--- src/rtl/dmem_arbiter.sv ---
// rtl/dmem_arbiter.sv - two-port round-robin data memory arbiter and access sequencer (optional DMEM_ARB_RMW_EN: byte-enable read-modify-write)
module dmem_arbiter #(
    parameter int WORD_SIZE     = 32,
    parameter int DATA_MEM_SIZE = 1024
) (
    input  logic                 clk,
    input  logic                 rst,
    input  logic [1:0]           req,
    input  logic [1:0]           we,
    input  logic [WORD_SIZE-1:0] addr0,
    input  logic [WORD_SIZE-1:0] addr1,
    input  logic [WORD_SIZE-1:0] wdata0,
    input  logic [WORD_SIZE-1:0] wdata1,
    input  logic [3:0]           be0,
    input  logic [3:0]           be1,
    output logic [1:0]           gnt,
    output logic [1:0]           done,
    output logic                 err,
    output logic [WORD_SIZE-1:0] rdata,
    output logic                 mem_read_en,
    output logic                 mem_write_en,
    output logic [WORD_SIZE-1:0] mem_addr,
    output logic [WORD_SIZE-1:0] mem_wdata,
    input  logic [WORD_SIZE-1:0] mem_rdata
);

    // Highest byte address at which a whole word still fits in the memory
    localparam logic [WORD_SIZE-1:0] MAX_ADDR = WORD_SIZE'(DATA_MEM_SIZE - 4);

`ifdef DMEM_ARB_RMW_EN
    typedef enum logic [1:0] {IDLE, ACCESS, MERGE, RESP} state_t;
`else
    typedef enum logic [1:0] {IDLE, ACCESS, RESP} state_t;
`endif

    state_t                 state_q, state_d;
    logic                   last_grant_q, last_grant_d;
    logic                   id_q, id_d;
    logic                   we_q, we_d;
    logic [WORD_SIZE-1:0]   addr_q, addr_d;
    logic [WORD_SIZE-1:0]   wdata_q, wdata_d;
    logic                   err_q, err_d;
    logic [WORD_SIZE-1:0]   rdata_q, rdata_d;
    logic                   access_err;
    logic                   win;
    logic [1:0]             id_onehot;

`ifdef DMEM_ARB_RMW_EN
    logic [3:0]             be_q, be_d;
    logic [WORD_SIZE-1:0]   merged;

    // Lane-wise merge of new write data over the word captured in ACCESS
    always_comb begin
        merged = rdata_q;
        for (int k = 0; k < 4; k++) begin
            if (be_q[k]) merged[8*k +: 8] = wdata_q[8*k +: 8];
        end
    end

    // Byte-enable register, only meaningful for partial writes
    always_ff @(posedge clk or negedge rst) begin
        if (!rst) be_q <= 4'h0;
        else      be_q <= be_d;
    end
`else
    logic unused_be;
    assign unused_be = ^{be0, be1};
`endif

    assign access_err = (addr_q[1:0] != 2'b00) || (addr_q > MAX_ADDR);
    assign id_onehot  = id_q ? 2'b10 : 2'b01;

    // State and transaction registers; async reset aborts any access in flight
    always_ff @(posedge clk or negedge rst) begin
        if (!rst) begin
            state_q      <= IDLE;
            last_grant_q <= 1'b1;
            id_q         <= 1'b0;
            we_q         <= 1'b0;
            addr_q       <= '0;
            wdata_q      <= '0;
            err_q        <= 1'b0;
            rdata_q      <= '0;
        end else begin
            state_q      <= state_d;
            last_grant_q <= last_grant_d;
            id_q         <= id_d;
            we_q         <= we_d;
            addr_q       <= addr_d;
            wdata_q      <= wdata_d;
            err_q        <= err_d;
            rdata_q      <= rdata_d;
        end
    end

    // Arbitration, access sequencing and output decode from registered state
    always_comb begin
        state_d      = state_q;
        last_grant_d = last_grant_q;
        id_d         = id_q;
        we_d         = we_q;
        addr_d       = addr_q;
        wdata_d      = wdata_q;
        err_d        = err_q;
        rdata_d      = rdata_q;
`ifdef DMEM_ARB_RMW_EN
        be_d         = be_q;
`endif
        win          = 1'b0;
        gnt          = 2'b00;
        done         = 2'b00;
        err          = 1'b0;
        rdata        = '0;
        mem_read_en  = 1'b0;
        mem_write_en = 1'b0;
        mem_addr     = '0;
        mem_wdata    = '0;

        case (state_q)
            IDLE: begin
                if (req != 2'b00) begin
                    win          = (req == 2'b11) ? ~last_grant_q : req[1];
                    id_d         = win;
                    last_grant_d = win;
                    we_d         = we[win];
                    addr_d       = win ? addr1 : addr0;
                    wdata_d      = win ? wdata1 : wdata0;
`ifdef DMEM_ARB_RMW_EN
                    be_d         = win ? be1 : be0;
`endif
                    err_d        = 1'b0;
                    rdata_d      = '0;
                    state_d      = ACCESS;
                end
            end
            ACCESS: begin
                gnt      = id_onehot;
                mem_addr = {addr_q[WORD_SIZE-1:2], 2'b00};
                state_d  = RESP;
                if (access_err) begin
                    err_d = 1'b1;
                end else if (!we_q) begin
                    mem_read_en = 1'b1;
                    rdata_d     = mem_rdata;
`ifdef DMEM_ARB_RMW_EN
                end else if (be_q != 4'hF) begin
                    mem_read_en = 1'b1;
                    rdata_d     = mem_rdata;
                    state_d     = MERGE;
`endif
                end else begin
                    mem_write_en = 1'b1;
                    mem_wdata    = wdata_q;
                end
            end
`ifdef DMEM_ARB_RMW_EN
            MERGE: begin
                mem_addr = {addr_q[WORD_SIZE-1:2], 2'b00};
                if (be_q != 4'h0) begin
                    mem_write_en = 1'b1;
                    mem_wdata    = merged;
                end
                state_d = RESP;
            end
`endif
            RESP: begin
                done    = id_onehot;
                err     = err_q;
                rdata   = (we_q || err_q) ? '0 : rdata_q;
                state_d = IDLE;
            end
            default: state_d = IDLE;
        endcase
    end

endmodule

--- config.mk ---
export PLATFORM = asap7
export DESIGN_NAME = dmem_arbiter
export DESIGN_NICKNAME = d
export VERILOG_FILES = /design/src/rtl/dmem_arbiter.sv
export SDC_FILE = /design/constraint.sdc
export NUM_CORES = 1
export LEC_CHECK = 0
export BUFFER_PORTS_ARGS = -buffer_cell BUFx2_ASAP7_75t_R
export CAP_MARGIN = 5
export CORE_AREA = 1.2 1.2 14.9 15.1
export CORNER = TC
export CTS_BUF_LIST = BUFx4_ASAP7_75t_R BUFx8_ASAP7_75t_R
export CTS_CLUSTER_SIZE = 25
export DETAILED_ROUTE_END_ITERATION = 16
export DIE_AREA = 0 0 16.1 16.3
export PLACE_DENSITY_LB_ADDON = 0.05
export SYNTH_ARGS = -nofsm -noshare
export SYNTH_HDL_FRONTEND = slang
export SYNTH_SLANG_ARGS = --single-unit
--- constraint.sdc ---
# times in ps, capacitances in fF
create_clock -name clk -period 360 [get_ports clk]
set_input_delay 72 -clock clk [delete_from_list [all_inputs] [get_ports clk]]
set_output_delay 72 -clock clk [all_outputs]
set_load 0.5 [all_outputs]
--- asap7_excerpts/config.mk ---
# Some lines of asap7/config.mk
# The design's config.mk overrides what is set with ?=.
export DONT_USE_CELLS          = *x1p*_ASAP7* *xp*_ASAP7*
export DONT_USE_CELLS          += SDF* ICG*
export IO_PLACER_H             ?= M4
export IO_PLACER_V             ?= M5
export MIN_ROUTING_LAYER       ?= M2
export MIN_CLK_ROUTING_LAYER   ?= M4
export MAX_ROUTING_LAYER       ?= M7
--- asap7_excerpts/tech.lef ---
# Some lines of asap7/lef/asap7_tech_1x_201209.lef
LAYER M2
  TYPE ROUTING ;
  DIRECTION HORIZONTAL ;
  WIDTH 0.018 ;
  PITCH 0.045 0.036 ;
END M2
LAYER M3
  TYPE ROUTING ;
  DIRECTION VERTICAL ;
  PITCH 0.036 ;
  WIDTH 0.018 ;
END M3
LAYER M4
  TYPE ROUTING ;
  DIRECTION HORIZONTAL ;
  PITCH 0.048 ;
  WIDTH 0.024 ;
END M4
LAYER M5
  TYPE ROUTING ;
  DIRECTION VERTICAL ;
  PITCH 0.048 ;
  WIDTH 0.024 ;
END M5
LAYER M6
  TYPE ROUTING ;
  DIRECTION HORIZONTAL ;
  PITCH 0.064 ;
  WIDTH 0.032 ;
END M6
LAYER M7
  TYPE ROUTING ;
  DIRECTION VERTICAL ;
  PITCH 0.064 ;
  WIDTH 0.032 ;
  TYPE ROUTING ;
  DIRECTION VERTICAL ;
END M7
# Some lines of asap7/lef/asap7sc7p5t_28_R_1x_220121a.lef
SITE asap7sc7p5t
  CLASS CORE ;
  SIZE 0.054 BY 0.270 ;
END asap7sc7p5t
--- asap7_excerpts/setRC.tcl ---
# Some lines of asap7/setRC.tcl
# kohm/um and fF/um, for estimates until the routed wires are extracted.
set_layer_rc -layer M2 -resistance 4.62311E-02 -capacitance 1.84542E-01
set_layer_rc -layer M3 -resistance 3.63251E-02 -capacitance 1.53955E-01
set_layer_rc -layer M4 -resistance 2.03083E-02 -capacitance 1.89434E-01
set_layer_rc -layer M5 -resistance 1.93005E-02 -capacitance 1.71593E-01
set_layer_rc -layer M6 -resistance 1.18619E-02 -capacitance 1.76146E-01
set_layer_rc -layer M7 -resistance 1.25311E-02 -capacitance 1.47030E-01
set_wire_rc -signal -resistance 3.23151E-02 -capacitance 1.73323E-01
set_wire_rc -clock -resistance 5.13971E-02 -capacitance 1.44549E-01
--- asap7_excerpts/cells.lib ---
/* Parts of the Liberty data used for synthesis and timing (excerpt, values as in the source). It
   holds, for a selection of cell families, the type with the most instances after synthesis of the
   first run. Some cells of the worst setup path after layout of the first run are included. Some of
   that path's arcs have their delay table, in full. All files have the units and conditions of the
   first. Everything else is left out. */
/* asap7/lib/NLDM/asap7sc7p5t_AO_RVT_TT_nldm_211120.lib.gz */
library (asap7sc7p5t_AO_RVT_TT_nldm_211120) {
  delay_model : table_lookup;
  capacitive_load_unit (1,ff);
  leakage_power_unit : "1pW";
  time_unit : "1ps";
  voltage_unit : "1V";
  nom_temperature : 25;
  nom_voltage : 0.7;
  operating_conditions (PVT_0P7V_25C) {
    process : 1;
    temperature : 25;
    voltage : 0.7;
  }
  cell (AOI21x1_ASAP7_75t_R) {
    area : 0.11664;
    leakage_power () {
      value : 126.959;
    }
    pin (Y) {
      direction : output;
      function : "(!A1 * !B) + (!A2 * !B)";
      max_capacitance : 23.04;
    }
    pin (A1) {
      direction : input;
      capacitance : 1.11252;
    }
    pin (A2) {
      direction : input;
      capacitance : 0.963289;
    }
    pin (B) {
      direction : input;
      capacitance : 1.13437;
    }
  }
}
/* asap7/lib/NLDM/asap7sc7p5t_SEQ_RVT_TT_nldm_220123.lib */
library (asap7sc7p5t_SEQ_RVT_TT_nldm_220123) {
  cell (DFFASRHQNx1_ASAP7_75t_R) {
    area : 0.37908;
    leakage_power () {
      value : 288.555;
    }
    pin (QN) {
      direction : output;
      function : "IQN";
      max_capacitance : 46.08;
    }
    pin (CLK) {
      direction : input;
      capacitance : 0.462899;
    }
    pin (D) {
      direction : input;
      capacitance : 0.561679;
    }
    pin (RESETN) {
      direction : input;
      capacitance : 0.73979;
    }
    pin (SETN) {
      direction : input;
      capacitance : 1.07945;
    }
    ff (IQN,IQNN) {
      clear : "!SETN";
      clocked_on : "CLK";
      next_state : "!D";
      preset : "!RESETN";
    }
  }
}
/* asap7/lib/NLDM/asap7sc7p5t_SIMPLE_RVT_TT_nldm_211120.lib.gz */
library (asap7sc7p5t_SIMPLE_RVT_TT_nldm_211120) {
  lu_table_template (delay_template_7x7_x1) {
    variable_1 : input_net_transition;
    variable_2 : total_output_net_capacitance;
  }
  cell (AND4x2_ASAP7_75t_R) {
    area : 0.11664;
    pin (Y) {
      direction : output;
      function : "(A * B * C * D)";
      max_capacitance : 92.16;
      timing () {
        related_pin : "C";
        timing_sense : positive_unate;
        timing_type : combinational;
        cell_rise (delay_template_7x7_x1) {
          index_1 ("5, 10, 20, 40, 80, 160, 320");
          index_2 ("1.44, 2.88, 5.76, 11.52, 23.04, 46.08, 92.16");
          values ( \
            "35.3745, 40.118, 47.7964, 60.8338, 84.5461, 130.48, 221.766", \
            "36.4583, 41.1861, 48.8631, 61.8993, 85.6117, 131.555, 222.85", \
            "38.2882, 43.0265, 50.7215, 63.7453, 87.4678, 133.407, 224.706", \
            "41.8059, 46.535, 54.1687, 67.2168, 90.9541, 136.886, 228.188", \
            "47.6268, 52.4955, 60.3749, 73.5749, 97.4174, 143.381, 234.701", \
            "56.9291, 62.0109, 70.018, 83.418, 107.527, 153.92, 245.118", \
            "70.0443, 75.5164, 83.9591, 97.5264, 121.728, 168, 259.642" \
          );
        }
      }
    }
    pin (A) {
      direction : input;
      capacitance : 0.594102;
    }
    pin (B) {
      direction : input;
      capacitance : 0.551155;
    }
    pin (C) {
      direction : input;
      capacitance : 0.548683;
    }
    pin (D) {
      direction : input;
      capacitance : 0.565816;
    }
  }
  cell (NOR2x1_ASAP7_75t_R) {
    area : 0.08748;
    leakage_power () {
      value : 82.0628;
    }
    pin (Y) {
      direction : output;
      function : "(!A * !B)";
      max_capacitance : 46.08;
    }
    pin (A) {
      direction : input;
      capacitance : 1.00136;
    }
    pin (B) {
      direction : input;
      capacitance : 1.01718;
    }
  }
  cell (NOR2x2_ASAP7_75t_R) {
    area : 0.1458;
    pin (Y) {
      direction : output;
      function : "(!A * !B)";
      max_capacitance : 92.16;
      timing () {
        related_pin : "B";
        timing_sense : negative_unate;
        timing_type : combinational;
        cell_rise (delay_template_7x7_x1) {
          index_1 ("5, 10, 20, 40, 80, 160, 320");
          index_2 ("1.44, 2.88, 5.76, 11.52, 23.04, 46.08, 92.16");
          values ( \
            "8.34589, 11.2507, 17.0118, 28.2723, 50.7796, 95.738, 185.601", \
            "9.89096, 12.8734, 18.6496, 29.9308, 52.5435, 97.4514, 187.264", \
            "12.4282, 16.01, 21.7877, 33.1574, 55.6265, 100.49, 190.381", \
            "15.8227, 20.4957, 27.949, 39.6375, 62.1807, 107.256, 196.874", \
            "20.1114, 26.5314, 36.6688, 52.0416, 75.9927, 120.925, 210.315", \
            "25.5267, 34.1195, 47.5992, 68.4126, 100.217, 147.987, 238.288", \
            "32.1251, 43.3743, 61.5303, 89.5269, 132.023, 196.224, 293.337" \
          );
        }
      }
    }
    pin (A) {
      direction : input;
      capacitance : 1.93079;
    }
    pin (B) {
      direction : input;
      capacitance : 2.05083;
    }
  }
  cell (OR5x1_ASAP7_75t_R) {
    area : 0.11664;
    pin (Y) {
      direction : output;
      function : "(A) + (B) + (C) + (D) + (E)";
      max_capacitance : 46.08;
      timing () {
        related_pin : "D";
        timing_sense : positive_unate;
        timing_type : combinational;
        cell_fall (delay_template_7x7_x1) {
          index_1 ("5, 10, 20, 40, 80, 160, 320");
          index_2 ("0.72, 1.44, 2.88, 5.76, 11.52, 23.04, 46.08");
          values ( \
            "44.6908, 49.2115, 56.4954, 68.3549, 88.8618, 127.063, 201.907", \
            "45.8259, 50.3696, 57.6235, 69.4994, 90.048, 128.197, 203.048", \
            "47.8468, 52.3726, 59.6515, 71.5095, 92.0576, 130.219, 205.047", \
            "51.3961, 55.9351, 63.1926, 75.0521, 95.6129, 133.757, 208.621", \
            "56.8545, 61.5112, 68.937, 80.9289, 101.544, 139.736, 214.59", \
            "64.6444, 69.4907, 77.1637, 89.4684, 110.467, 149.096, 224.027", \
            "76.0607, 81.3462, 89.5397, 102.439, 123.923, 162.694, 238.036" \
          );
        }
      }
    }
    pin (A) {
      direction : input;
      capacitance : 0.516661;
    }
    pin (B) {
      direction : input;
      capacitance : 0.469667;
    }
    pin (C) {
      direction : input;
      capacitance : 0.468006;
    }
    pin (D) {
      direction : input;
      capacitance : 0.468636;
    }
    pin (E) {
      direction : input;
      capacitance : 0.505944;
    }
  }
}
**Cells and area after synthesis of the first run, for the excerpt's cell types**

Cells by type:

| cell | count | area (µm²) |
|---|---|---|
| AOI21x1 | 128 | 14.930 |
| DFFASRHQNx1 | 102 | 38.666 |
| NOR2x1 | 97 | 8.486 |
| NOR2x2 | 29 | 4.228 |
| AND4x2 | 1 | 0.117 |
| OR5x1 | 1 | 0.117 |
| types not in the excerpt (23) | 311 | 30.093 |
| all cells | 669 | 96.636 |

**Worst setup path after layout of the first run, arc by arc**

Extracted parasitics: loads include the wires, and delays are computed at the effective capacitance, not at the whole load.

- Path kind: reg-to-output
- Launch clock arrival: 68.3 ps

Arcs:

| cell | arc | transitions | input wire delay (ps) | input transition (ps) | output load (fF) | arc delay (ps) | output arrival (ps) |
|---|---|---|---|---|---|---|---|
| DFFASRHQNx1 | CLK->QN | rise->rise | 0.0 | 32.3 | 2.30 | 70.0 | 138.2 |
| AND4x2 | C->Y | rise->rise | 0.3 | 34.6 | 2.09 | 42.9 | 181.4 |
| NAND2x1 | B->Y | rise->fall | 0.4 | 20.1 | 1.16 | 12.0 | 193.7 |
| OR5x1 | D->Y | fall->fall | 0.1 | 13.6 | 1.24 | 49.8 | 243.6 |
| BUFx6f | A->Y | fall->fall | 0.1 | 20.0 | 10.54 | 25.1 | 268.8 |
| BUFx6f | A->Y | fall->fall | 3.5 | 21.7 | 10.88 | 26.7 | 298.9 |
| NOR2x2 | B->Y | fall->rise | 1.3 | 18.9 | 0.74 | 10.4 | 310.7 |
| BUFx2 | A->Y | rise->rise | 0.1 | 12.3 | 1.02 | 18.7 | 329.4 |

- Arrival: 329.6 ps
- Required time: 288.0 ps
- Slack: -41.6 ps

==> results of run 1 <==
## cell usage in the layout, fill, tap and decap left out, types with 4 or more instances in the layout
cell         netlist  final
AO21x1             4      4
TIEHIx1            1    102
BUFx12f            3      5
BUFx3              3     66
AND3x1             8      8
AND4x1             5      5
NAND2x1            5      4
NOR2x1            97     65
OA211x2           65     65
NOR2x2            29     61
INVx2              3      5
AOI21x1          128    128
DFFASRHQNx1      102    102
AND2x2            68     68
AO21x2            29     29
BUFx2             64    221
AND5x1            32     32
BUFx6f             3     10
INVx1              9      7
BUFx4              0     11
## cell type report
| cell class | instances | area [um^2] | area share [%] |
|---|---|---|---|
| Multi-Input combinational cell | 480 | 53.1 | 41.8 |
| Sequential cell | 102 | 38.7 | 30.4 |
| Timing Repair Buffer | 306 | 25.5 | 20.1 |
| Tie cell | 104 | 4.55 | 3.58 |
| Tap cell | 100 | 2.92 | 2.29 |
| Clock buffer | 12 | 1.37 | 1.08 |
| Inverter | 12 | 0.627 | 0.493 |
| Clock inverter | 4 | 0.365 | 0.287 |
## final timing paths
path / startpoint / cells past startpoint / endpoint / slack, ps
min in group asynchronous: rst / 1 / rdata_q[9] / 21
worst max-delay path: addr_q[27] / 7 / mem_wdata[2] / -42
worst min-delay path: addr0[28] / 3 / addr_q[28] / 20
worst min register to register: err_q / 1 / err_q / 59
max in group asynchronous: rst / 2 / rdata_q[7] / 229
worst max register to register: state_q[0] / 6 / we_q / 38
## registers in the layout, summed over array words and instances (netlist names)
name / cells
state_q: 2
err_q: 1
last_grant_q: 1
wdata_q: 32
id_q: 1
rdata_q: 32
we_q: 1
addr_q: 32
## what timing repair did
item / in CTS / in global routing
gates resized for setup: 59 / 47
gates cloned: 4 / 0
setup endpoints to repair: 65 / 75
setup buffers: 6 / 5
pin swaps: 1 / 2
endpoints found under the hold margin: 0 / 0
## per-stage QoR
stage | setup WS (ps) | instance area [um^2] | setup TNS, ps | util (%)
2_1_floorplan | 49.4 | 101 | 0 | -
3_3_place_gp | 29.2 | 120 | 0 | 65.5
3_5_place_dp | 27.1 | 120 | 0 | 65.5
4_1_cts | -43.2 | 124 | -1419 | 67.7
5_1_grt | -53.5 | 127 | -2383 | 69.2
6_report | -41.6 | 127 | -1701 | 69.2
## per-layer routing
metal  track usage [%]  up-vias  share of wire [%]
M1                   -     2936                  -
M3                21.7      668                 47
M6                   0        2                  0
M7                   0        -                  0
M5                4.76        2                7.3
M4                5.11      175                 13
M2                24.4     4293                 33
## cells by family after synthesis
logic type / after synthesis
and+or+nand+nor: 248
AOI/OAI and AO/OA: 232
buffers and inverters: 85
DFF: 102
other: 2
## worst reg2reg max path: stages (launching register included)
cell and delay, ps:
DFFASRHQNx1 69, BUFx3 28, AND2x2 26, OAI21x1 15
BUFx3 77, AO211x2 71, OA21x2 22
## report_power, final
group | total [mW] | switching [mW] | internal, mW
registers | 0.578 | 0.106 | 0.472
logic | 0.816 | 0.452 | 0.364
clock network | 0.189 | 0.115 | 0.0746
total | 1.58 | 0.672 | 0.911
==> flow_summary.ini, run 1 <==
[run_status]
status = complete, but fails checks
violations = negative setup slack

[synth]
synth_seq_cells = 102
synthFlopType = DFFASRHQNx1
yosys.area.top_type = DFFASRHQNx1
synth_top_area_share_pct = 40.0
synthXorXnorAreaFrac_pct = 0
synth_common_cells = AOI21x1 (128), DFFASRHQNx1 (102), NOR2x1 (97)
post-synth-top-count-cell = AOI21x1
synth-simple-area-share_pct = 25.4
synth_area_leaders = DFFASRHQNx1 (40%), AOI21x1 (15%), NOR2x1 (8.8%)
syn_area_per_cell_um2 = 0.144
ys_warn_count = 1
syn_inst = 669
synth-compound-area-share_pct = 27.6
synth_comb_area_leader = compound AO/OA/AOI/OAI gates
netlist_area_um2 = 96.6
async_reset_ff_share_pct = 100
synth-seq-area-share_pct = 40.0
synth_fa_ha_area_share_pct = 0
synth_cell_type_count = 29

[worst_setup_path]
cp_max_fo = 7
start_kind = register
critPathKind = register to output port
cpMostUsedCell = BUFx6f
crit_path_end_kind = output port
required_ps = 288
cp.arrival_ps = 330
cpMaxStageDelayCell = DFFASRHQNx1
cp_num_buf_inv = 3
cp_top_family = simple AND/OR/NAND/NOR gates
cp_cell_sequence = AND4x2 -> NAND2x1 -> OR5x1 -> BUFx6f -> BUFx6f -> NOR2x2 -> BUFx2
cpPeakStageDelay_ps = 70

[run]
maxCapViolCount = 0

[drt]
firstDrtPassIters = 4
wirelength_m2_um = 821
drt_wl_total_um = 2520
wl_m3_um = 1180
vias = 8076
m4_wirelength_um = 331
wl_per_cell_um = 2.25
remaining_drc_errors = 0
drtAntennaViolNets = 0
drt_iter0_drc = 277
vias_per_cell = 7.21

[timing]
max_slew_margin_pct = 46.4
setup_viol = 65
slew_viol_final = 0
max_freq_mhz = 2490
fin_crit_sh_pct = 112
hold_violations = 0
skew_ps = 5.89
holdWs_ps = 20.2
period_needed_ps = 402
rsz0062_at_grt = true
setup_ws_ps = -41.6
worstMarginPinSlew_ps = 172

[cts]
cts_root_buffer = BUFx4
clock_latency_ps = 68
clockBufferDepth = 2
cts_tree = done
h-tree-depth = 3
cts_hold_buffers = 0
numCtsBuffers = 9
clock_sinks = 102
path_clk_slew_ps = 32

[layout]
n_fill_cell = 1001
final_nets = 1189
drive_gt1_share_pct = 54.5
n_antenna_cell = 0
final_cells = 1120
syn2layout_area_growth_pct = 31.5

[global_routing]
track_usage_pct = 11.3
grt_pass1_wl_um = 3870
overflow = 0
grt_pass1_vias = 7570
grt_start_max_net_pins = 68

[power_and_ir_drop]
p_leak_nw = 102
power.density_nw_per_um2 = 12500
vdd.ir_drop.worst_v = 0.00452
power_mw = 1.58

[die]
die_w_um = 16.1
pin_count = 277
start_util_pct = 52.6
die_h_um = 16.3
core_um2 = 184
num_rows = 50
die_area_um2 = 262

[placement]
place_congestion = 0.592
dp.cells = 1089
dp_hpwl_um = 1830
portBuffers = 266

[min_path]
hold_path_class = primary input to register
Note: power is estimated with default switching activity, not from simulation.
==> run 2: changes to the inputs <==
--- a/config.mk
+++ b/config.mk
@@ -7,12 +7,12 @@
 export LEC_CHECK = 0
 export BUFFER_PORTS_ARGS = -buffer_cell BUFx2_ASAP7_75t_R
 export CAP_MARGIN = 5
-export CORE_AREA = 1.2 1.2 14.9 15.1
+export CORE_AREA = 1 1 14.7 14.9
 export CORNER = TC
 export CTS_BUF_LIST = BUFx4_ASAP7_75t_R BUFx8_ASAP7_75t_R
 export CTS_CLUSTER_SIZE = 25
 export DETAILED_ROUTE_END_ITERATION = 16
-export DIE_AREA = 0 0 16.1 16.3
+export DIE_AREA = 0 0 15.7 15.9
 export PLACE_DENSITY_LB_ADDON = 0.05
 export SYNTH_ARGS = -nofsm -noshare
 export SYNTH_HDL_FRONTEND = slang
==> flow_summary.ini, run 2 (synthesis results as in run 1) <==
[power_and_ir_drop]
vdd.ir_drop.worst_v = 0.00402
p_switching_mw = 0.674
p_comb_share_pct = 53.0
sequentialPowerShare_pct = 36.0
power.density_nw_per_um2 = 12300
p_leak_nw = 105
power_mw = 1.59
clockPowerShare_pct = 10.9
switching_share_pct = 42.5
power.internal_mw = 0.913

[global_routing]
overflow = 0
track_usage_pct = 11.7
grt_start_max_net_pins = 68
grt_pass1_wl_um = 3790
grt_pass1_vias = 7756

[worst_setup_path]
required_ps = 288
crit_path_end_kind = output port
cp.arrival_ps = 328
cp_max_fo = 6
critPathKind = register to output port
start_kind = register
rrSetupSlack_ps = 49

[drt]
drt_iter0_drc = 222
drt_wl_total_um = 2410
firstDrtPassIters = 4
wl_per_cell_um = 2.12
vias = 7934
remaining_drc_errors = 0
drtAntennaViolNets = 0
vias_per_cell = 6.97

[timing]
hold_violations = 0
slew_viol_final = 0
worstMarginPinSlew_ps = 183
rsz0062_at_grt = true
setup_ws_ps = -40.4
skew_ps = 5.54
fin_crit_sh_pct = 111
max_slew_margin_pct = 42.9
tns_ps = -1694
setup_viol = 65
period_needed_ps = 400
max_freq_mhz = 2500

[placement]
dp_hpwl_um = 1730
portBuffers = 266
place_area_um2 = 120
dp.cells = 1089
place_congestion = 0.601

[die]
die_area_um2 = 250
die_h_um = 15.9
num_rows = 51
die_w_um = 15.7
pin_count = 277
core_um2 = 188
start_util_pct = 51.4

[run_status]
status = complete, but fails checks
violations = negative setup slack

[cts]
clock_latency_ps = 67
cts_tree = done
clock_sinks = 102
path_clk_slew_ps = 31
clockBufferDepth = 2
h-tree-depth = 3
numCtsBuffers = 9
cts_root_buffer = BUFx4

[layout]
n_antenna_cell = 0
layout_commonest_cell = BUFx2
top_regs = addr_q x32, rdata_q x32, wdata_q x32
n_fill_cell = 1019
utilization_pct = 68.3
final_cell_area_um2 = 129
final_cell_mix = BUFx2 (204), AOI21x1 (128), DFFASRHQNx1 (102), TIEHIx1 (102), BUFx3 (96)
final_cells = 1138
syn2layout_area_growth_pct = 33.0
final_nets = 1205
drive_gt1_share_pct = 55.2

[min_path]
hold_path_class = primary input to async pin

[run]
maxCapViolCount = 0
==> run 2: changes by cell type in the layout (fill, tap and decap cells not counted), moves of 2 or more <==
cell / change
BUFx3: +30
BUFx2: -17
BUFx6f: +5
INVx6: -2
==> run 2: worst paths after layout <==
check / start / to / cells past startpoint
worst max-delay path: addr_q[26] / mem_wdata[31] / 7
worst min-delay path: rst / wdata_q[18] / 1
worst max register to register: state_q[1] / rdata_q[13] / 8
worst min register to register: err_q / err_q / 1
max in group asynchronous: rst / id_q / 2
min in group clk: wdata0[19] / wdata_q[19] / 3
==> run 2: metrics by stage <==
stage | hold WS [ps] | worst slack (ps)
floorplan | 45.3 | 49.4
global placement | 57.2 | 20.4
detailed placement | 58.7 | 17.4
CTS | 6.38 | -47.5
global route | 2.89 | -54.3
finish | 7.39 | -40.4
==> run 2: timing repair <==
action	4_1_cts	5_1_grt
pin swaps	4	4
gates resized for setup	100	34
hold buffers	0	0
gates cloned	5	0
setup buffers	19	14
endpoints found under the hold margin	0	0
endpoints found under the setup margin	66	82
==> run 2: cell type report <==
cell class              instances  area, um^2  share of cell area [%]
clock inverters                 6       0.437                   0.340
flip-flops and latches        102        38.7                    30.1
inverters                      12       0.642                   0.499
repair buffers                322        27.1                    21.1
tie cells                     104        4.55                    3.54
multi-input cells             480        53.1                    41.3
well taps                     102        2.97                    2.31
clock buffers                  10        1.09                   0.851
==> run 2: critical path, stage by stage, from the launching register on <==
cell         delay [ps]
DFFASRHQNx1          68
AND4x2               44
NAND2x1              13
OR5x2                54
BUFx6f               26
BUFx6f               26
NOR2x1               11
BUFx2                19
==> run 2: power groups by stage <==
| stage | clock [mW] | sequential [mW] | combinational (mW) |
|---|---|---|---|
| 2_1_floorplan | 0 | 0.582 | 0.602 |
| 3_3_place_gp | 0 | 0.588 | 0.740 |
| 3_5_place_dp | 0 | 0.593 | 0.748 |
| 4_1_cts | 0.176 | 0.575 | 0.817 |
| 5_1_grt | 0.186 | 0.580 | 0.886 |
| 6_report | 0.174 | 0.572 | 0.842 |
==> run 2: metal layers <==
metal	GRT usage, %	part of all wire [%]	routed length [um]	up-vias
M4	4.72	12	300	173
M2	25.5	33	805	4199
M3	22.7	47	1130	594
M7	0	0	0	-
M5	4.87	7.1	171	0
M6	0	0	0	0
M1	-	-	-	2968
